This design was run with a modified .lib file in place of the original IHP SG13G2 PDK's. Gate delays, capacitances and power were changed (see the excerpt below), so these are not the results of the original IHP SG13G2. The PDK's .lef, .gds and wire RC files are unchanged.

$ cat config.mk
export PLATFORM = ihp-sg13g2
export DESIGN_NAME = sw_debounce_sync
export DESIGN_NICKNAME = d
export VERILOG_FILES = /design/src/rtl/sw_debounce_sync_pkg.sv /design/src/rtl/sw_debounce_sync_debounce_bit.sv /design/src/rtl/sw_debounce_sync.sv
export SDC_FILE = /design/constraint.sdc
export NUM_CORES = 1
export LEC_CHECK = 0
export BUFFER_PORTS_ARGS = -buffer_cell sg13g2_buf_2
export CORE_UTILIZATION = 25
export DETAILED_ROUTE_END_ITERATION = 16
export LIB_FILES = /design/modified/sg13g2_stdcell_typ_1p20V_25C.lib
export PLACE_DENSITY = 0.37
export REMOVE_ABC_BUFFERS = 1
export SYNTH_ARGS = -nofsm -noshare
export SYNTH_HDL_FRONTEND = slang
export SYNTH_SLANG_ARGS = --single-unit
$ cat constraint.sdc
create_clock -name clock -period 1.9 [get_ports clock]
set_input_delay 0.38 -clock clock [delete_from_list [all_inputs] [get_ports clock]]
set_output_delay 0.38 -clock clock [all_outputs]
set_load 0.02 [all_outputs]
$ cat src/rtl/sw_debounce_sync_pkg.sv
// Shared constants for the switch conditioning path: debounce timing derived
// from the system clock, switch-index constants used by the in_port packers,
// and the per-bit qualification decision type.
package sw_debounce_sync_pkg;

    // System clock and debounce window
    localparam int CLK_FREQ_HZ        = 50_000_000;
    localparam int DEBOUNCE_MS        = 10;
    localparam int DEFAULT_STABLE_CNT = CLK_FREQ_HZ / 1000 * DEBOUNCE_MS;

    // Smallest counter width that can hold DEFAULT_STABLE_CNT-1
    localparam int DEFAULT_CNT_W      = $clog2(DEFAULT_STABLE_CNT);

    // Default geometry of the DE-board switch bank
    localparam int SW_COUNT           = 11;

    // Switch positions shared with the in_port / in_port2 wiring
    localparam int SW_PORT0_LSB       = 0;   // SW0..SW4 -> in_port0
    localparam int SW_PORT1_LSB       = 5;   // SW5..SW9 -> in_port1
    localparam int SW_PORT2_BIT       = 10;  // SW10     -> in_port2 status bit

    // What a single bit does on the next clock edge
    typedef enum logic [1:0] {
        DB_AGREE  = 2'd0,   // synchronized input equals the accepted level
        DB_COUNT  = 2'd1,   // disagreeing, still qualifying
        DB_ACCEPT = 2'd2    // disagreement held long enough: take new level
    } db_action_e;

    // Classify one bit given its synchronized level, accepted level and the
    // "count has reached its terminal value" flag.
    function automatic db_action_e db_classify(input logic synced,
                                               input logic stable,
                                               input logic cnt_at_max);
        db_action_e act;
        if (synced == stable) begin
            act = DB_AGREE;
        end else if (cnt_at_max) begin
            act = DB_ACCEPT;
        end else begin
            act = DB_COUNT;
        end
        return act;
    endfunction

endpackage

$ cat src/rtl/sw_debounce_sync_debounce_bit.sv
// Single-switch conditioner: 2-FF synchronizer, stability counter and
// registered one-cycle rise/fall pulses.
module sw_debounce_sync_debounce_bit
    import sw_debounce_sync_pkg::*;
#(
    parameter int   STABLE_CNT = DEFAULT_STABLE_CNT,
    parameter int   CNT_W      = DEFAULT_CNT_W,
    parameter logic RESET_VAL  = 1'b0
) (
    input  logic clock,
    input  logic resetn,
    input  logic raw_i,
    output logic stable_o,
    output logic rise_o,
    output logic fall_o
);

    // Terminal count: the STABLE_CNT-th consecutive disagreement accepts
    localparam logic [CNT_W-1:0] CNT_MAX = CNT_W'(STABLE_CNT - 1);
    localparam logic [CNT_W-1:0] CNT_ONE = CNT_W'(1);

    logic             s1_q, s1_d;
    logic             s2_q, s2_d;
    logic [CNT_W-1:0] cnt_q, cnt_d;
    logic             stable_q, stable_d;
    logic             rise_q, rise_d;
    logic             fall_q, fall_d;
    db_action_e       action;

    // Decide what this edge does for the bit
    always_comb begin
        action = db_classify(s2_q, stable_q, (cnt_q == CNT_MAX));
    end

    // Next-state for synchronizer, counter, accepted level and pulses
    always_comb begin
        s1_d     = raw_i;
        s2_d     = s1_q;
        cnt_d    = cnt_q;
        stable_d = stable_q;
        rise_d   = 1'b0;
        fall_d   = 1'b0;
        unique case (action)
            DB_AGREE: begin
                // Any return to the accepted level discards progress
                cnt_d = '0;
            end
            DB_COUNT: begin
                cnt_d = cnt_q + CNT_ONE;
            end
            DB_ACCEPT: begin
                stable_d = s2_q;
                cnt_d    = '0;
                rise_d   = s2_q;
                fall_d   = ~s2_q;
            end
            default: begin
                cnt_d = '0;
            end
        endcase
    end

    // State registers; reset clears progress and never produces a pulse
    always_ff @(posedge clock or negedge resetn) begin
        if (!resetn) begin
            s1_q     <= 1'b0;
            s2_q     <= 1'b0;
            cnt_q    <= '0;
            stable_q <= RESET_VAL;
            rise_q   <= 1'b0;
            fall_q   <= 1'b0;
        end else begin
            s1_q     <= s1_d;
            s2_q     <= s2_d;
            cnt_q    <= cnt_d;
            stable_q <= stable_d;
            rise_q   <= rise_d;
            fall_q   <= fall_d;
        end
    end

    assign stable_o = stable_q;
    assign rise_o   = rise_q;
    assign fall_o   = fall_q;

endmodule

$ cat src/rtl/sw_debounce_sync.sv
// Conditions the raw slide switches before they reach the CPU input ports:
// one independent debouncer per switch, plus a single change flag.
module sw_debounce_sync
    import sw_debounce_sync_pkg::*;
#(
    parameter int               WIDTH      = SW_COUNT,
    parameter int               STABLE_CNT = DEFAULT_STABLE_CNT,
    parameter int               CNT_W      = 20,
    parameter logic [WIDTH-1:0] RESET_VAL  = '0
) (
    input  logic             clock,
    input  logic             resetn,
    input  logic [WIDTH-1:0] sw_raw,
    output logic [WIDTH-1:0] sw_stable,
    output logic [WIDTH-1:0] sw_rise,
    output logic [WIDTH-1:0] sw_fall,
    output logic             sw_changed
);

    // One conditioner per switch; bits never interact
    for (genvar i = 0; i < WIDTH; i++) begin : g_bit
        sw_debounce_sync_debounce_bit #(
            .STABLE_CNT (STABLE_CNT),
            .CNT_W      (CNT_W),
            .RESET_VAL  (RESET_VAL[i])
        ) u_bit (
            .clock    (clock),
            .resetn   (resetn),
            .raw_i    (sw_raw[i]),
            .stable_o (sw_stable[i]),
            .rise_o   (sw_rise[i]),
            .fall_o   (sw_fall[i])
        );
    end

    // Change flag is a plain OR of the registered pulses, same cycle
    always_comb begin
        sw_changed = |(sw_rise | sw_fall);
    end

endmodule

$ cat ihp-sg13g2_excerpts/config.mk
# Excerpt of ihp-sg13g2/config.mk
# The design's config.mk overrides what is set with ?=.
export DONT_USE_CELLS += \
sg13g2_lgcp_1 \
sg13g2_sighold \
sg13g2_slgcp_1 \
sg13g2_dfrbp_2
export MIN_ROUTING_LAYER    ?= Metal2
export MAX_ROUTING_LAYER    ?= Metal5
$ cat ihp-sg13g2_excerpts/tech.lef
# Excerpt of ihp-sg13g2/lef/sg13g2_tech.lef
LAYER Metal1
  TYPE ROUTING ;
  DIRECTION HORIZONTAL ;
  PITCH 0.42 ;
  WIDTH 0.16 ;
END Metal1
LAYER Metal2
  TYPE ROUTING ;
  DIRECTION VERTICAL ;
  PITCH 0.48 ;
  WIDTH 0.20 ;
END Metal2
LAYER Metal3
  TYPE ROUTING ;
  DIRECTION HORIZONTAL ;
  PITCH 0.42 ;
  WIDTH 0.20 ;
END Metal3
LAYER Metal4
  TYPE ROUTING ;
  DIRECTION VERTICAL ;
  PITCH 0.48 ;
  WIDTH 0.20 ;
END Metal4
LAYER Metal5
  TYPE ROUTING ;
  DIRECTION HORIZONTAL ;
  PITCH 0.42 ;
  WIDTH 0.20 ;
END Metal5
# Excerpt of ihp-sg13g2/lef/sg13g2_stdcell.lef
SITE CoreSite
  CLASS CORE ;
  SIZE 0.48 BY 3.78 ;
END CoreSite
$ cat ihp-sg13g2_excerpts/setRC.tcl
# Excerpt of ihp-sg13g2/setRC.tcl
# kohm/um and pF/um, for estimates until the routed wires are extracted.
set_layer_rc -layer Metal2 -resistance 2.53519E-03 -capacitance 1.69121E-04
set_layer_rc -layer Metal3 -resistance 1.54329E-03 -capacitance 1.82832E-04
set_layer_rc -layer Metal4 -resistance 6.31424E-04 -capacitance 1.66454E-04
set_layer_rc -layer Metal5 -resistance 6.84051E-04 -capacitance 8.57431E-05
set_wire_rc -signal -resistance 2.07259E-03 -capacitance 1.73072E-04
set_wire_rc -clock -resistance 2.48603E-03 -capacitance 1.44812E-04
$ cat ihp-sg13g2_excerpts/modified/cells.lib
/* modified .lib: these are not the original PDK's values */
/* An excerpt, not the whole library; the values are the modified ones that the flow read. Cells:
   for some kinds of gate, the type with the most instances after synthesis of run 1. It also covers
   part of the worst setup path after synthesis of run 1. Delay tables are given for some arcs of
   that path, cut to the rows and columns near its slews and loads. The other tables are samples,
   cut to their first index points. Everything else is left out. */
/* /design/modified/sg13g2_stdcell_typ_1p20V_25C.lib (modified) */
library (sg13g2_stdcell_typ_1p20V_25C) {
  delay_model : table_lookup;
  capacitive_load_unit (1,pf);
  leakage_power_unit : "1pW";
  time_unit : "1ns";
  voltage_unit : "1V";
  input_threshold_pct_fall : 50;
  input_threshold_pct_rise : 50;
  nom_voltage : 1.2;
  output_threshold_pct_fall : 50;
  output_threshold_pct_rise : 50;
  slew_lower_threshold_pct_fall : 20;
  slew_lower_threshold_pct_rise : 20;
  slew_upper_threshold_pct_fall : 80;
  slew_upper_threshold_pct_rise : 80;
  power_lut_template (POWER_7x7ds1) {
    variable_1 : input_transition_time;
    variable_2 : total_output_net_capacitance;
  }
  lu_table_template (TIMING_DELAY_7x7ds1) {
    variable_1 : input_net_transition;
    variable_2 : total_output_net_capacitance;
  }
  power_lut_template (passive_POWER_7x1ds1) {
    variable_1 : input_transition_time;
  }
  cell (sg13g2_a21oi_1) {
    area : 9.072;
    cell_leakage_power : 257.573;
    pin (Y) {
      direction : "output";
      function : "!((A1*A2)+B1)";
      timing () {
        related_pin : "A1";
        timing_sense : negative_unate;
        timing_type : combinational;
        cell_rise (TIMING_DELAY_7x7ds1) {
          index_1 ("0.0186, 0.0966");
          index_2 ("0.001, 0.0234");
          values ( \
            "0.0337753, 0.128666", \
            "0.0523064, 0.152037" \
          );
        }
      }
    }
    pin (A1) {
      direction : "input";
      capacitance : 0.00280295;
    }
    pin (A2) {
      direction : "input";
      capacitance : 0.00283603;
    }
    pin (B1) {
      direction : "input";
      capacitance : 0.00267681;
    }
  }
  cell (sg13g2_and2_1) {
    area : 9.072;
    cell_leakage_power : 260.083;
    pin (X) {
      direction : "output";
      function : "(A*B)";
      timing () {
        related_pin : "A";
        timing_sense : positive_unate;
        timing_type : combinational;
        cell_rise (TIMING_DELAY_7x7ds1) {
          index_1 ("0.0186, 0.0966");
          index_2 ("0.001, 0.0234, 0.039");
          values ( \
            "0.0629826, 0.128328, 0.169846", \
            "0.0935628, 0.159833, 0.201278" \
          );
        }
      }
    }
    pin (A) {
      direction : "input";
      capacitance : 0.00170352;
    }
    pin (B) {
      direction : "input";
      capacitance : 0.0016992;
    }
  }
  cell (sg13g2_buf_1) {
    area : 7.2576;
    cell_leakage_power : 238.285;
    pin (X) {
      direction : "output";
      function : "A";
      timing () {
        related_pin : "A";
        timing_sense : positive_unate;
        timing_type : combinational;
        cell_rise (TIMING_DELAY_7x7ds1) {
          index_1 ("0.0186, 0.0966, 0.174");
          index_2 ("0.001, 0.0234, 0.039");
          values ( \
            "0.0422458, 0.0980178, 0.135057", \
            "0.0705282, 0.126844, 0.163944", \
            "0.0882198, 0.145162, 0.182192" \
          );
        }
      }
    }
    pin (A) {
      direction : "input";
      capacitance : 0.00172018;
    }
  }
  cell (sg13g2_dfrbpq_1) {
    area : 48.9888;
    cell_leakage_power : 1061.87;
    pin (Q) {
      direction : "output";
      function : "IQ";
      timing () {
        related_pin : "CLK";
        timing_sense : non_unate;
        timing_type : rising_edge;
        cell_fall (TIMING_DELAY_7x7ds1) {
          index_1 ("0.0186, 0.0966");
          index_2 ("0.001, 0.0234, 0.039");
          values ( \
            "0.0956567, 0.129653, 0.151113", \
            "0.118974, 0.153049, 0.174594" \
          );
        }
      }
    }
    pin (CLK) {
      direction : "input";
      capacitance : 0.00185569;
      internal_power () {
        rise_power (passive_POWER_7x1ds1) {
          index_1 ("0.0186, 0.0966");
          values ( \
            "0.00905838, 0.00874161" \
          );
        }
      }
    }
    pin (D) {
      direction : "input";
      capacitance : 0.000951145;
    }
    pin (RESET_B) {
      direction : "input";
      capacitance : 0.00340806;
    }
    ff (IQ,IQN) {
      clear : "RESET_B'";
      clocked_on : "CLK";
      next_state : "D";
    }
  }
  cell (sg13g2_inv_1) {
    area : 5.4432;
    cell_leakage_power : 74.9738;
    pin (Y) {
      direction : "output";
      function : "!(A)";
      timing () {
        related_pin : "A";
        timing_sense : negative_unate;
        timing_type : combinational;
        cell_rise (TIMING_DELAY_7x7ds1) {
          index_1 ("0.0186, 0.0966");
          index_2 ("0.001, 0.0234");
          values ( \
            "0.0158348, 0.0653706", \
            "0.0306717, 0.0980818" \
          );
        }
      }
    }
    pin (A) {
      direction : "input";
      capacitance : 0.00189252;
    }
  }
  cell (sg13g2_mux2_1) {
    area : 18.144;
    cell_leakage_power : 480.361;
    pin (X) {
      direction : "output";
      function : "(!S*A0)+(S*A1)";
      timing () {
        related_pin : "A0";
        timing_sense : positive_unate;
        timing_type : combinational;
        cell_rise (TIMING_DELAY_7x7ds1) {
          index_1 ("0.0186, 0.0966");
          index_2 ("0.001, 0.0234, 0.039");
          values ( \
            "0.0388812, 0.0736365, 0.0954825", \
            "0.056359, 0.091278, 0.113171" \
          );
        }
      }
    }
    pin (A0) {
      direction : "input";
      capacitance : 0.00222444;
    }
    pin (A1) {
      direction : "input";
      capacitance : 0.00230769;
    }
    pin (S) {
      direction : "input";
      capacitance : 0.00404025;
    }
  }
  cell (sg13g2_nand4_1) {
    area : 10.8864;
    cell_leakage_power : 213.362;
    pin (Y) {
      direction : "output";
      function : "!(A*B*C*D)";
      timing () {
        related_pin : "A";
        timing_sense : negative_unate;
        timing_type : combinational;
        cell_rise (TIMING_DELAY_7x7ds1) {
          index_1 ("0.0186, 0.0966, 0.174");
          index_2 ("0.001, 0.0234, 0.039");
          values ( \
            "0.0138997, 0.0462837, 0.0683344", \
            "0.0267879, 0.068339, 0.0910554", \
            "0.0331865, 0.0859268, 0.111177" \
          );
        }
      }
    }
    pin (A) {
      direction : "input";
      capacitance : 0.00275619;
    }
    pin (B) {
      direction : "input";
      capacitance : 0.00288993;
    }
    pin (C) {
      direction : "input";
      capacitance : 0.00290791;
    }
    pin (D) {
      direction : "input";
      capacitance : 0.00287937;
    }
  }
  cell (sg13g2_nor2_1) {
    area : 7.2576;
    cell_leakage_power : 146.775;
    pin (Y) {
      direction : "output";
      function : "!(A+B)";
      timing () {
        related_pin : "A";
        timing_sense : negative_unate;
        timing_type : combinational;
        cell_rise (TIMING_DELAY_7x7ds1) {
          index_1 ("0.0186, 0.0966");
          index_2 ("0.001, 0.0234, 0.039");
          values ( \
            "0.0213934, 0.0881877, 0.133975", \
            "0.0334614, 0.10406, 0.150002" \
          );
        }
      }
      internal_power () {
        related_pin : "B";
        rise_power (POWER_7x7ds1) {
          index_1 ("0.0186, 0.0966");
          index_2 ("0.001, 0.0234, 0.039");
          values ( \
            "0.00188939, 0.00224278, 0.0022449", \
            "0.00181883, 0.00202853, 0.00205858" \
          );
        }
      }
    }
    pin (A) {
      direction : "input";
      capacitance : 0.00294946;
    }
    pin (B) {
      direction : "input";
      capacitance : 0.00283149;
    }
  }
  cell (sg13g2_o21ai_1) {
    area : 9.072;
    cell_leakage_power : 315.334;
    pin (Y) {
      direction : "output";
      function : "!((A1+A2)*B1)";
      timing () {
        related_pin : "A1";
        timing_sense : negative_unate;
        timing_type : combinational;
        cell_rise (TIMING_DELAY_7x7ds1) {
          index_1 ("0.0186, 0.0966");
          index_2 ("0.001, 0.0234, 0.039");
          values ( \
            "0.0541416, 0.181138, 0.268097", \
            "0.0772321, 0.207386, 0.294574" \
          );
        }
      }
    }
    pin (A1) {
      direction : "input";
      capacitance : 0.00276467;
    }
    pin (A2) {
      direction : "input";
      capacitance : 0.00273929;
    }
    pin (B1) {
      direction : "input";
      capacitance : 0.0026319;
    }
  }
  cell (sg13g2_or3_1) {
    area : 12.7008;
    cell_leakage_power : 193.858;
    pin (X) {
      direction : "output";
      function : "(A+B+C)";
    }
    pin (A) {
      direction : "input";
      capacitance : 0.00210133;
    }
    pin (B) {
      direction : "input";
      capacitance : 0.00204738;
    }
    pin (C) {
      direction : "input";
      capacitance : 0.00194649;
    }
  }
  cell (sg13g2_or4_1) {
    area : 14.5152;
    pin (X) {
      direction : "output";
      function : "(A+B+C+D)";
      timing () {
        related_pin : "A";
        timing_sense : positive_unate;
        timing_type : combinational;
        cell_fall (TIMING_DELAY_7x7ds1) {
          index_1 ("0.0186, 0.0966");
          index_2 ("0.001, 0.0234, 0.039");
          values ( \
            "0.162103, 0.237764, 0.273489", \
            "0.184884, 0.260527, 0.296877" \
          );
        }
      }
      timing () {
        related_pin : "C";
        timing_sense : positive_unate;
        timing_type : combinational;
        cell_fall (TIMING_DELAY_7x7ds1) {
          index_1 ("0.0186, 0.0966");
          index_2 ("0.001, 0.0234");
          values ( \
            "0.144627, 0.220003", \
            "0.166923, 0.242854" \
          );
        }
      }
    }
    pin (A) {
      direction : "input";
      capacitance : 0.00209616;
    }
    pin (B) {
      direction : "input";
      capacitance : 0.00202269;
    }
    pin (C) {
      direction : "input";
      capacitance : 0.00199616;
    }
    pin (D) {
      direction : "input";
      capacitance : 0.00192965;
    }
  }
  cell (sg13g2_xnor2_1) {
    area : 14.5152;
    cell_leakage_power : 260.988;
    pin (Y) {
      direction : "output";
      function : "!(A^B)";
      timing () {
        related_pin : "A";
        timing_sense : non_unate;
        timing_type : combinational;
        cell_rise (TIMING_DELAY_7x7ds1) {
          index_1 ("0.0186, 0.0966, 0.174");
          index_2 ("0.001, 0.0234, 0.039");
          values ( \
            "0.027742, 0.0950716, 0.140937", \
            "0.0417883, 0.111477, 0.157528", \
            "0.0505141, 0.125647, 0.172096" \
          );
        }
      }
      internal_power () {
        related_pin : "B";
        rise_power (POWER_7x7ds1) {
          index_1 ("0.0186, 0.0966, 0.174");
          index_2 ("0.001, 0.0234");
          values ( \
            "0.00723874, 0.00720866", \
            "0.0069319, 0.00707536", \
            "0.00693698, 0.00708804" \
          );
        }
      }
    }
    pin (A) {
      direction : "input";
      capacitance : 0.0053407;
    }
    pin (B) {
      direction : "input";
      capacitance : 0.00483389;
    }
  }
}
# results with the modified .lib
# After elaboration in Yosys (flattened, before gate mapping)
# Cells that the tools add are included.
totals:
  ff_bits: 275
  in_bits: 13
  output_inout_bits: 34
  word_cells: 189
op_classes:
  n_addsub: 11
  n_eq_ne: 44
  n_mux: 55
  n_bitwise: 12
  n_reduce_logical: 1
ops:
  columns: ["op", "n"]
  rows:
  - ["adder 20 x 1 -> 20 bit (second input constant)", 11]
  - ["== test 20 x 19 -> 1 bit (second input constant)", 11]
  - ["two-way mux 20 bit", 11]
  - ["two-way mux 2 bit", 22]
  - ["== test 2 x 1 -> 1 bit (second input constant)", 11]
  - ["== test 2 bit (second input constant)", 11]
  - ["two-way mux 1 bit", 22]
  - ["== test 1 bit", 11]
  - ["NOT 1 bit", 11]
  - ["bitwise OR 11 bit", 1]
  - ["OR reduction 11 bit", 1]

# Longest topological paths before layout
# Gate-level depths: netlist of run 1.
logic_depth:
  depth_word: 5
  ltp_mapped: 9
  mapped_depth_nobuf: 4

# Hierarchy
# A second synthesis of run 1 with hierarchy kept.
hier_totals:
  cells_unflattened: 1437
  area_unflattened_um2: 25111.3
modules_own_cells:
  columns: ["module", "n_inst", "cells_per_inst", "area_each_um2", "seq_area_each_um2"]
  rows:
  - ["sw_debounce_sync_debounce_bit", 11, 130, 2275.3, 1224.7]
  - ["sw_debounce_sync", 1, 7, 83.5, 0.0]

# Worst setup path before layout of run 1
# OpenSTA, ideal clock, no wires.
synth_path:
  kind: "register -> output"
  from: "register g_bit[7].u_bit.fall_q"
  to: "output port sw_changed"
  t_arrival_ns: 0.471
  required_time_ns: 1.520
  setup_slack_ns: 1.049
  path_stages_with_launch: 3
  path_buffers: 0
  cell_sequence: "dfrbpq_1 > or4_1 > or4_1"
synth_between:
  elab_chain_len: 2
synth_lines:
  columns: ["item", "line_no", "rtl"]
  rows:
  - ["start: declaration", "sw_debounce_sync_debounce_bit.sv:27", "logic fall_q, fall_d;"]
  - ["start signal: assignment", "sw_debounce_sync_debounce_bit.sv:78", "fall_q <= fall_d;"]
  - ["bitwise OR 11 bit", "sw_debounce_sync.sv:38", "sw_changed = |(sw_rise | sw_fall);"]
  - ["OR reduction 11 bit", "sw_debounce_sync.sv:38", null]
  - ["end: declaration", "sw_debounce_sync.sv:17", "output logic sw_changed"]
# Every way passes these cells.

# Worst setup path in the final report of run 1
layout_path:
  from: "register g_bit[9].u_bit.fall_q"
  to: "output port sw_changed"
layout_between:
  elab_chain_len: 2
layout_lines:
  columns: ["item", "line_no"]
  rows:
  - ["start: declaration", "sw_debounce_sync_debounce_bit.sv:27"]
  - ["start signal: assignment", "sw_debounce_sync_debounce_bit.sv:78"]
  - ["bitwise OR 11 bit", "sw_debounce_sync.sv:38"]
  - ["OR reduction 11 bit", "sw_debounce_sync.sv:38"]
# Every way passes these cells.

# The excerpt's cells in the synthesized netlist of run 1
synth_cell_usage:
  columns: ["lib_cell", "n", "total_area_um2"]
  rows:
  - ["dfrbpq_1", 275, 13471.9]
  - ["nor2_1", 151, 1095.9]
  - ["xnor2_1", 110, 1596.7]
  - ["buf_1", 109, 791.1]
  - ["nand4_1", 66, 718.5]
  - ["inv_1", 59, 321.1]
  - ["o21ai_1", 54, 489.9]
  - ["a21oi_1", 41, 372.0]
  - ["or3_1", 26, 330.2]
  - ["and2_1", 26, 235.9]
  - ["mux2_1", 17, 308.4]
  - ["or4_1", 13, 188.7]
  - ["other types (21)", 558, 6334.1]
  - ["total", 1505, 26254.4]

# Cell delays on the worst setup path before layout of run 1
# OpenSTA, ideal clock, no wires.
synth_path_start:
  kind: "register -> output"
  launch_clock_arrival_ns: 0.0000
synth_arcs:
  columns: ["lib_cell", "pins", "edge_in_out", "in_slew_ns", "fanout", "output_load_pF", "arc_delay_ns"]
  rows:
  - ["dfrbpq_1", "CLK -> Q", "rise -> fall", 0.0000, 2, 0.0038, 0.0943]
  - ["or4_1", "A -> X", "fall -> fall", 0.0139, 1, 0.0020, 0.1640]
  - ["or4_1", "C -> X", "fall -> fall", 0.0337, 1, 0.0200, 0.2130]
synth_path_end:
  t_arrival_ns: 0.4713
  required_time_ns: 1.5200
  setup_slack_ns: 1.0487

# results with the modified .lib
==> results of run 1 <==
-- flip-flops by register name, summed over array words and instances (netlist names) --
| signal | count |
|---|---|
| g_bit.u_bit.stable_o | 11 |
| g_bit.u_bit.s2_q | 11 |
| g_bit.u_bit.fall_o | 11 |
| g_bit.u_bit.rise_o | 11 |
| g_bit.u_bit.s1_q | 11 |
| g_bit.u_bit.cnt_q | 220 |
-- logic make-up after synthesis --
family / after synthesis / synth area share
flip-flops: 275 / 0.5131
AND/OR/NAND/NOR: 655 / 0.2372
XOR/XNOR: 162 / 0.08956
buffers and inverters: 288 / 0.1086
multiplexers: 17 / 0.01175
AO/OA/AOI/OAI: 108 / 0.03967
-- power by group through the flow --
| stage | clock network (W) | registers, W | logic, W |
|---|---|---|---|
| 4_1_cts | 0.00538 | 0.00655 | 0.000202 |
| 5_1_grt | 0.00560 | 0.00655 | 0.000225 |
| 3_3_place_gp | 0 | 0.00659 | 0.000203 |
| 2_1_floorplan | 0 | 0.00658 | 0.0000744 |
| 3_5_place_dp | 0 | 0.00659 | 0.000201 |
| 6_report | 0.00523 | 0.00655 | 0.000194 |
-- final cells by class --
type                            count  area, sq um  area share
Timing Repair Buffer              137         1083     0.04006
Multi-Input combinational cell    942         9930      0.3672
Sequential cell                   275        13470      0.4982
Inverter                           59        321.1     0.01188
Clock buffer                       49         2223     0.08220
Clock inverter                      1        10.89   0.0004026
-- layer usage --
| layer | up-vias | track usage | wire, microns |
|---|---|---|---|
| Metal1 | 5146 | - | - |
| Metal2 | 4426 | 0.08644 | 19250 |
| Metal3 | 60 | 0.08342 | 21950 |
| Metal4 | 2 | 0.00003271 | 198 |
| Metal5 | - | 0 | 7 |
-- critical path, delay by kind of cell (launching register included) --
| family | cells | cell delay [ns] |
|---|---|---|
| and+or+nand+nor | 3 | 0.44 |
| DFF | 1 | 0.10 |
| buffers and inverters | 1 | 0.08 |
-- how the worst max path moves through the flow --
| stage | depth (start not counted) | from | endpoint |
|---|---|---|---|
| after floorplan | 4 | g_bit[5].u_bit.cnt_q[0] | g_bit[5].u_bit.cnt_q[16] |
| after global placement | 4 | resetn | g_bit[1].u_bit.cnt_q[1] |
| after detailed placement | 5 | resetn | g_bit[3].u_bit.cnt_q[16] |
| after CTS | 4 | g_bit[9].u_bit.fall_o | sw_changed |
| after global routing | 4 | g_bit[9].u_bit.fall_o | sw_changed |
| final | 4 | g_bit[9].u_bit.fall_o | sw_changed |
-- cell usage in the layout (no fill, tap or decap), types with 2 or more instances in the layout --
| master | Yosys | routed |
|---|---|---|
| buf_1 | 109 | 88 |
| nand2b_1 | 8 | 8 |
| nor2_1 | 151 | 151 |
| xnor2_1 | 110 | 110 |
| nand3b_1 | 9 | 9 |
| nor2_2 | 11 | 11 |
| or3_1 | 26 | 26 |
| o21ai_1 | 54 | 54 |
| xor2_1 | 52 | 52 |
| and3_1 | 12 | 12 |
| dfrbpq_1 | 275 | 275 |
| nor4_2 | 2 | 2 |
| inv_1 | 59 | 59 |
| a21o_1 | 5 | 5 |
| or2_1 | 4 | 4 |
| a221oi_1 | 8 | 8 |
| buf_16 | 2 | 49 |
| nand4_1 | 66 | 66 |
| nor4_1 | 67 | 67 |
| mux2_1 | 17 | 17 |
| nor3_1 | 91 | 91 |
| buf_2 | 60 | 49 |
| nand2_1 | 59 | 59 |
| nand3_1 | 66 | 66 |
| and4_1 | 24 | 24 |
| nor2b_1 | 18 | 18 |
| a21oi_1 | 41 | 41 |
| and2_1 | 26 | 26 |
| or4_1 | 13 | 13 |
-- through the flow --
stage / utilization / hold slack (ns) / instances / setup WS (ns)
after global routing: 0.2601 / 0.1161 / 1463 / 0.4753
final: 0.2601 / 0.1152 / 1463 / 0.6860
after floorplan: - / 0.1118 / 1276 / 0.8995
after CTS: 0.2601 / 0.1154 / 1463 / 0.5262
after detailed placement: 0.2386 / 0.1121 / 1413 / 0.7092
after global placement: 0.2386 / 0.1122 / 1413 / 0.7140
==> reports/metrics.cfg, run 1 <==
[drt]
drt_iter0_markers = 334
drt_pass1_iterations = 4
postRouteAntennaNets = 0
via_per_inst = 6.585
num_vias = 9634
drc = 0
wl_microns = 41410
wl_per_cell_microns = 28.30

[clock_tree]
clock_path_buffers = 3
clk_latency_ns = 0.21
path_clk_slew_ns = 0.02
numCtsBuffers = 44
cts_root_buffer = buf_16
cts_tree = done
cts.sinks = 275
cts_setup_buffers = 0
cts_resized = 0
cts_hold_buf = 0
htree_levels = 3

[die]
die_h_microns = 359.1
core-area_sq_um = 103900
row_count = 85
start_util = 0.2526
die_w_microns = 359.1
dieArea_sq_um = 128900
ios = 47
taps = 0

[worst_setup_path]
cpMaxStageDelayCell = nor4_1
r2r-start = g_bit[1].u_bit.cnt_q[0]
required_ns = 1.52
cpPeakStageDelay_ns = 0.22
path_cells = nor4_1 -> nand4_1 -> or4_1 -> buf_2
r2r-end = g_bit[1].u_bit.cnt_q[14]
crit_arrival_ns = 0.83
start_kind = register
r2r_cells = 6
critPathKind = register to primary output
r2r_setup_slack_ns = 0.77
cp_max_fo = 2
cp-end-kind = primary output

[grt]
grt_max_degree = 9
grt_use_total = 0.04259
antenna_found_initial = 0
grt_pass1_wl_microns = 66290
grt_pass1_vias = 10360
grt.overflow.total = 0

[pwr]
comb_power_share = 0.016
ir_drop_uv = 3972
power_w = 0.01198
swShare = 0.1381
power.density_nw_per_um2 = 442.9
clkPwrFrac = 0.437
p_int_w = 0.01031
switchingPower_w = 0.001654
p_seq_frac = 0.547
power.leakage_nw = 8722

[yosys]
synthTopCellsByCount = dfrbpq_1, nor2_1, xnor2_1, buf_1, nor3_1
synth_top_cell_area_share = 0.5131
syn_inst = 1505
syn_area_per_cell_sq_um = 17.44
netlist_area_sq_um = 26250
synth_most_common_cell = dfrbpq_1
yosys.area.top_type = dfrbpq_1
yosysWarnings = 1
synth-seq-cells = 275
synth-seq-area-share = 0.5131
synth_cell_types = 33
synth_area_leaders = dfrbpq_1, xnor2_1, nor2_1, nor3_1, buf_1
synth_ff_type = dfrbpq_1

[worst_hold_path]
hold_path.class = register to register
hp-start = g_bit[6].u_bit.s1_q
hold_path_end = g_bit[6].u_bit.s2_q
hold_depth = 0

[timing]
min_period_ns = 1.214
hold_viol_final = 0
setup_tns_ns = 0
setup_violations = 0
drv_fanout = 0
max_freq_ghz = 0.8237
final.setup_skew_ns = 0.004757
maxSlewViolCount = 0
slew_headroom = 0.8759
post-route-period-util = 0.6390
worst_pin_slew_ns = 0.3113
rsz0062_at_grt = no

[finish]
area_growth_pct = 2.992
antenna_cells = 0
finalInstanceArea_sq_um = 27040
fillCellCount = 6954
final_layout_size_suffix_gt1_frac = 0.07792
final_nets = 1472

[placement]
dp_hpwl_microns = 29820
placed_area_sq_um = 24810
place_congestion = 0.4577
port_buffers = 46

[run_status]
status = complete, no violations

[run]
drv_cap = 0

No activity file was read; power rests on OpenSTA's default activity.
==> run 2, diff against run 1 <==
--- a/config.mk
+++ b/config.mk
@@ -9,7 +9,7 @@
 export CORE_UTILIZATION = 25
 export DETAILED_ROUTE_END_ITERATION = 16
 export LIB_FILES = /design/modified/sg13g2_stdcell_typ_1p20V_25C.lib
-export PLACE_DENSITY = 0.37
+export PLACE_DENSITY = 0.39
 export REMOVE_ABC_BUFFERS = 1
 export SYNTH_ARGS = -nofsm -noshare
 export SYNTH_HDL_FRONTEND = slang
==> constraint.sdc (replaced) <==
create_clock -name clock -period 1 [get_ports clock]
set_input_delay 0.2 -clock clock [delete_from_list [all_inputs] [get_ports clock]]
set_output_delay 0.2 -clock clock [all_outputs]
set_load 0.02 [all_outputs]
# results with the modified .lib
==> reports/metrics.cfg, run 2 (synthesis gave the netlist of run 1 again) <==
[pwr]
p_seq_frac = 0.546  ; about the same
power_w = 0.02279  ; +90%
p_int_w = 0.01962  ; +90%
switchingPower_w = 0.003158  ; +91%
ir_drop_uv = 74570  ; +1800%
power.density_nw_per_um2 = 829.4  ; +87%
swShare = 0.1386  ; +0.0004430
clkPwrFrac = 0.436  ; about the same
power.leakage_nw = 8685  ; -0.42%
comb_power_share = 0.018  ; +0.002

[placement]
place_congestion = 0.4587  ; +0.22%
port_buffers = 46  ; unchanged
dp_hpwl_microns = 29590  ; -0.79%
placed_area_sq_um = 25130  ; +1.3%
place_ws_ns = 0.04669  ; -0.6625 ns

[finish]
layout_common_cells = dfrbpq_1, nor2_1, xnor2_1
mostFrequentLayoutCell = dfrbpq_1
top_register = g_bit.u_bit.cnt_q
area_growth_pct = 4.658
finalInstanceArea_sq_um = 27480  ; +1.6%
final_nets = 1517  ; +3.1%
final_layout_size_suffix_gt1_frac = 0.09881  ; +0.02088
antenna_cells = 0  ; unchanged
fin_util = 0.2643  ; +0.004206
largest_reg_flops = 220  ; unchanged
fillCellCount = 6940  ; -0.20%

[grt]
antenna_found_initial = 0  ; unchanged
grt_max_degree = 9  ; unchanged
grt.overflow.total = 0  ; unchanged
grt_pass1_wl_microns = 65040  ; -1.9%
grt_use_total = 0.04169  ; -0.0008996
grt_pass1_vias = 10280  ; -0.77%

[timing]
setup_tns_ns = 0  ; unchanged
max_freq_ghz = 1.040
min_period_ns = 0.9613
slew_headroom = 0.9046  ; +0.02874
drv_fanout = 0  ; unchanged
maxSlewViolCount = 0  ; unchanged
layout_setup_ws_ns = 0.03873  ; -0.6472 ns
hold_viol_final = 0  ; unchanged
setup_violations = 0  ; unchanged
post-route-period-util = 0.9613
rsz0062_at_grt = yes
final.setup_skew_ns = 0.005153  ; +0.0003959 ns
worst_pin_slew_ns = 0.2392  ; -0.07207 ns

[worst_hold_path]
hold_path.class = input pin to register
hold_depth = 1  ; +1

[clock_tree]
clk_latency_ns = 0.21  ; about the same
path_clk_slew_ns = 0.02  ; about the same
cts.sinks = 275  ; unchanged
cts_tree = done
cts_root_buffer = buf_16
numCtsBuffers = 44  ; unchanged
clock_path_buffers = 3  ; unchanged
htree_levels = 3  ; unchanged

[die]
row_count = 85  ; unchanged
die_w_microns = 359.1  ; unchanged
ios = 47  ; unchanged
core-area_sq_um = 103900  ; unchanged
dieArea_sq_um = 128900  ; unchanged
taps = 0  ; unchanged
die_h_microns = 359.1  ; unchanged
start_util = 0.2526  ; unchanged

[worst_setup_path]
crit_arrival_ns = 0.76  ; -0.07 ns
start_kind = register
required_ns = 0.80  ; -0.72 ns
cp_max_fo = 2  ; unchanged
r2r_cells = 5  ; -1
critPathKind = register to primary output
cp-end-kind = primary output

[drt]
num_vias = 9756  ; +1.3%
wl_microns = 40730  ; -1.6%
wl_per_cell_microns = 27.01  ; -4.6%
drt_pass1_iterations = 4  ; unchanged
via_per_inst = 6.469  ; -1.8%
drt_iter0_markers = 324  ; -3.0%
postRouteAntennaNets = 0  ; unchanged
drc = 0  ; unchanged

[run_status]
status = complete, no violations

[run]
drv_cap = 0  ; unchanged

==> run 2: through the flow <==
stage	hold WS, ns	instances
final	0.05852	1508
after global placement	0.1135	1450
after CTS	0.003641	1500
after floorplan	0.1118	1276
after detailed placement	0.1121	1450
after global routing	0.001112	1508
==> run 2: timing repair <==
| item | 4_1_cts | 5_1_grt |
|---|---|---|
| resized for setup | 4 | 4 |
| setup buffers | 0 | 7 |
| endpoints found under the hold margin | 0 | 1 |
| endpoints found under the setup margin | 1 | 26 |
| pin swaps | 0 | 3 |
| hold buffers | 0 | 1 |
==> run 2: worst paths after layout <==
kind	start	endpoint	slack, ns
min in group asynchronous	resetn	g_bit[8].u_bit.s1_q	0.23
max	g_bit[7].u_bit.rise_o	sw_changed	0.04
min	sw_raw[7]	g_bit[7].u_bit.s1_q	0.06
max reg2reg	g_bit[10].u_bit.cnt_q[0]	g_bit[10].u_bit.cnt_q[8]	0.11
max in group asynchronous	resetn	g_bit[3].u_bit.cnt_q[13]	0.36
min reg2reg	g_bit[6].u_bit.s1_q	g_bit[6].u_bit.s2_q	0.11
==> run 2: worst max-delay path, cell delays in order (launching register included) <==
cell and delay (ns):
dfrbpq_2 0.11, nor4_2 0.09, buf_8 0.08, nand4_1 0.05, or4_1 0.15, buf_8 0.07
==> run 2: power by group through the flow <==
stage          logic, W  registers [W]  clock network, W
2_1_floorplan  0.000141         0.0125                 0
3_3_place_gp   0.000408         0.0125                 0
5_1_grt        0.000464         0.0125            0.0106
4_1_cts        0.000409         0.0124            0.0102
6_report       0.000399         0.0124           0.00994
3_5_place_dp   0.000404         0.0125                 0
==> run 2: area by class of cell <==
cell class                      instances  area (sq um)  share of cell area
Clock buffer                           49          2223             0.08089
Clock inverter                          1         10.89           0.0003962
Inverter                               59         321.1             0.01169
Multi-Input combinational cell        942          9943              0.3619
Sequential cell                       275         13480              0.4904
Timing Repair Buffer                  182          1504             0.05474
==> run 2: routing by layer <==
layer / wire [microns] / part of all wire / vias to the layer above / track usage
Metal1: - / - / 5250 / -
Metal2: 19610 / 0.48 / 4469 / 0.08700
Metal3: 21010 / 0.52 / 37 / 0.07977
Metal4: 108 / 0.0027 / 0 / 0
Metal5: 0 / 0 / - / 0
==> run 3, diff against run 2 <==
--- a/config.mk
+++ b/config.mk
@@ -6,10 +6,10 @@
 export NUM_CORES = 1
 export LEC_CHECK = 0
 export BUFFER_PORTS_ARGS = -buffer_cell sg13g2_buf_2
-export CORE_UTILIZATION = 25
+export CORE_UTILIZATION = 40
 export DETAILED_ROUTE_END_ITERATION = 16
 export LIB_FILES = /design/modified/sg13g2_stdcell_typ_1p20V_25C.lib
-export PLACE_DENSITY = 0.39
+export PLACE_DENSITY = 0.57
 export REMOVE_ABC_BUFFERS = 1
 export SYNTH_ARGS = -nofsm -noshare
 export SYNTH_HDL_FRONTEND = slang
# results with the modified .lib
==> reports/metrics.cfg, run 3 (synthesis gave the netlist of run 1 again) <==
[run_status]
status = finished, violations left
violations = negative setup slack

[worst_hold_path]
hold_path.class = input pin to register
hp-start = sw_raw[6]
hold_path_end = g_bit[6].u_bit.s1_q
hold_depth = 1  ; unchanged

[drt]
drt_pass1_iterations = 5  ; +1
wl_metal2_microns = 20800  ; +6.0%
metal3_length_microns = 16750  ; -20%
wl_per_cell_microns = 25.34  ; -6.2%
drc = 0  ; unchanged
postRouteAntennaNets = 0  ; unchanged
drt_iter0_markers = 491  ; +52%
wl_metal4_microns = 448  ; +310%
via_per_inst = 6.515  ; +0.71%
wl_microns = 38010  ; -6.7%
num_vias = 9773  ; +0.17%

[timing]
rsz0062_at_grt = yes
final.setup_skew_ns = 0.008237  ; +0.003085 ns
worst_pin_slew_ns = 0.2432  ; +0.004037 ns
maxSlewViolCount = 0  ; unchanged
hold_viol_final = 0  ; unchanged
slew_headroom = 0.9030  ; -0.001611
layout_setup_ws_ns = -0.04015  ; -0.07888 ns
hold_slack_ns = 0.03600  ; -0.02252 ns
setup_violations = 1  ; +1
drv_fanout = 0  ; unchanged
post-route-period-util = 1.040  ; +0.07888
max_freq_ghz = 0.9614  ; -7.6%
min_period_ns = 1.040  ; +0.07888 ns

[die]
die_w_microns = 291.2  ; -19%
start_util = 0.4052  ; +0.1526
dieArea_sq_um = 84790  ; -34%
core-area_sq_um = 64790  ; -38%
taps = 0  ; unchanged
die_h_microns = 291.2  ; -19%
row_count = 67  ; -21%
ios = 47  ; unchanged

[worst_setup_path]
r2r-end = g_bit[10].u_bit.rise_o
required_ns = 0.80  ; about the same
cpPeakStageDelay_ns = 0.19  ; +0.04 ns
start_kind = register
r2r-start = g_bit[10].u_bit.cnt_q[0]
path_cells = nor4_1 -> nand4_1 -> or4_1 -> buf_8
cp_max_fo = 2  ; unchanged
r2r_setup_slack_ns = 0.10  ; about the same
critPathKind = register to primary output
cp-end-kind = primary output
r2r_cells = 5  ; unchanged
crit_arrival_ns = 0.84  ; +0.08 ns
cpMaxStageDelayCell = or4_1

[grt]
antenna_found_initial = 0  ; unchanged
grt_pass1_vias = 10040  ; -2.4%
grt_pass1_wl_microns = 62010  ; -4.7%
grt.overflow.total = 0  ; unchanged
grt_use_total = 0.05897  ; +0.01728
grt_max_degree = 9  ; unchanged

[run]
drv_cap = 0  ; unchanged

[clock_tree]
htree_levels = 3  ; unchanged
clk_latency_ns = 0.23  ; +0.02 ns
cts_tree = done
clock_path_buffers = 3  ; unchanged
cts_root_buffer = buf_8
path_clk_slew_ns = 0.02  ; about the same
numCtsBuffers = 44  ; unchanged
cts.sinks = 275  ; unchanged

[finish]
largest_reg_flops = 220  ; unchanged
area_growth_pct = 3.739
final_nets = 1509  ; -0.53%
layout_common_cells = dfrbpq_1, nor2_1, xnor2_1
antenna_cells = 0  ; unchanged
mostFrequentLayoutCell = dfrbpq_1
final_layout_size_suffix_gt1_frac = 0.08933  ; -0.009473
instances_no_fill = 1500  ; -0.53%
top_register = g_bit.u_bit.cnt_q

[pwr]
power.density_nw_per_um2 = 805.3  ; -2.9%
ir_drop_uv = 9621  ; -87%
power.leakage_nw = 4447  ; -49%

[placement]
dp_hpwl_microns = 27830  ; -6.0%
place_congestion = 0.4514  ; -1.6%
port_buffers = 46  ; unchanged
dp.cells = 1444  ; -0.41%

[run 3: cell types whose count changed in the layout (fill, tap and decap cells not counted), moves of 5 or more]
cell,change
dlygate4sd3_1,+5
buf_8,+8
buf_2,-13
buf_16,-9
[run 3: layout make-up]
type | count | area (sq um)
Sequential cell | 275 | 13470
Multi-Input combinational cell | 942 | 9952
Clock buffer | 49 | 2027
Fill cell | 3817 | 37560
Timing Repair Buffer | 174 | 1452
Clock inverter | 1 | 10.89
Inverter | 59 | 321.1
[run 3: per-stage QoR]
stage / setup slack, ns / power [W] / cell area [sq um] / setup TNS, ns / utilization
detailed placement: 0.09727 / 0.01291 / 25060 / 0 / 0.3868
floorplan: -0.0004572 / 0.01264 / 23720 / -0.001829 / -
global route: -0.1123 / 0.02258 / 27240 / -0.1123 / 0.4203
CTS: -0.07945 / 0.02210 / 27130 / -0.07945 / 0.4187
global placement: 0.1270 / 0.01289 / 25060 / 0 / 0.3868
finish: -0.04015 / 0.02193 / 27240 / -0.04015 / 0.4203
[run 3: worst max path at each step]
| stage | from | to | slack, ns |
|---|---|---|---|
| 6_report | g_bit[9].u_bit.rise_o | sw_changed | -0.04 |
| 5_1_grt | g_bit[9].u_bit.fall_o | sw_changed | -0.11 |
| 4_1_cts | g_bit[10].u_bit.fall_o | sw_changed | -0.08 |
| 3_5_place_dp | g_bit[1].u_bit.cnt_q[0] | g_bit[1].u_bit.cnt_q[18] | 0.1 |
| 3_3_place_gp | g_bit[1].u_bit.cnt_q[0] | g_bit[1].u_bit.cnt_q[16] | 0.13 |
| 2_1_floorplan | g_bit[5].u_bit.cnt_q[0] | g_bit[5].u_bit.cnt_q[16] | -0.0005 |
[run 3: worst max-delay path: cells and delay by family (launching register included)]
| family | cells | cell delay [ns] |
|---|---|---|
| and+or+nand+nor | 3 | 0.43 |
| buffers and inverters | 1 | 0.07 |
| DFF | 1 | 0.11 |
[run 3: repair_timing]
item / in CTS / in global routing
setup buffers: 0 / 1
hold endpoints to repair: 1 / 5
pin swaps: 1 / 3
setup endpoints to repair: 1 / 2
hold buffers: 1 / 5
gates resized for setup: 2 / 3
[run 3: per-layer routing]
layer,share of wire,global-route usage,vias up
Metal5,0.00032,0,-
Metal4,0.012,0.0003026,5
Metal3,0.44,0.09472,101
Metal2,0.55,0.1458,4425
Metal1,-,-,5242
[run 3: power by group]
| group | internal [W] | switching, W |
|---|---|---|
| registers | 0.0124 | 0.0000936 |
| logic | 0.000147 | 0.000243 |
| clock network | 0.00646 | 0.00263 |
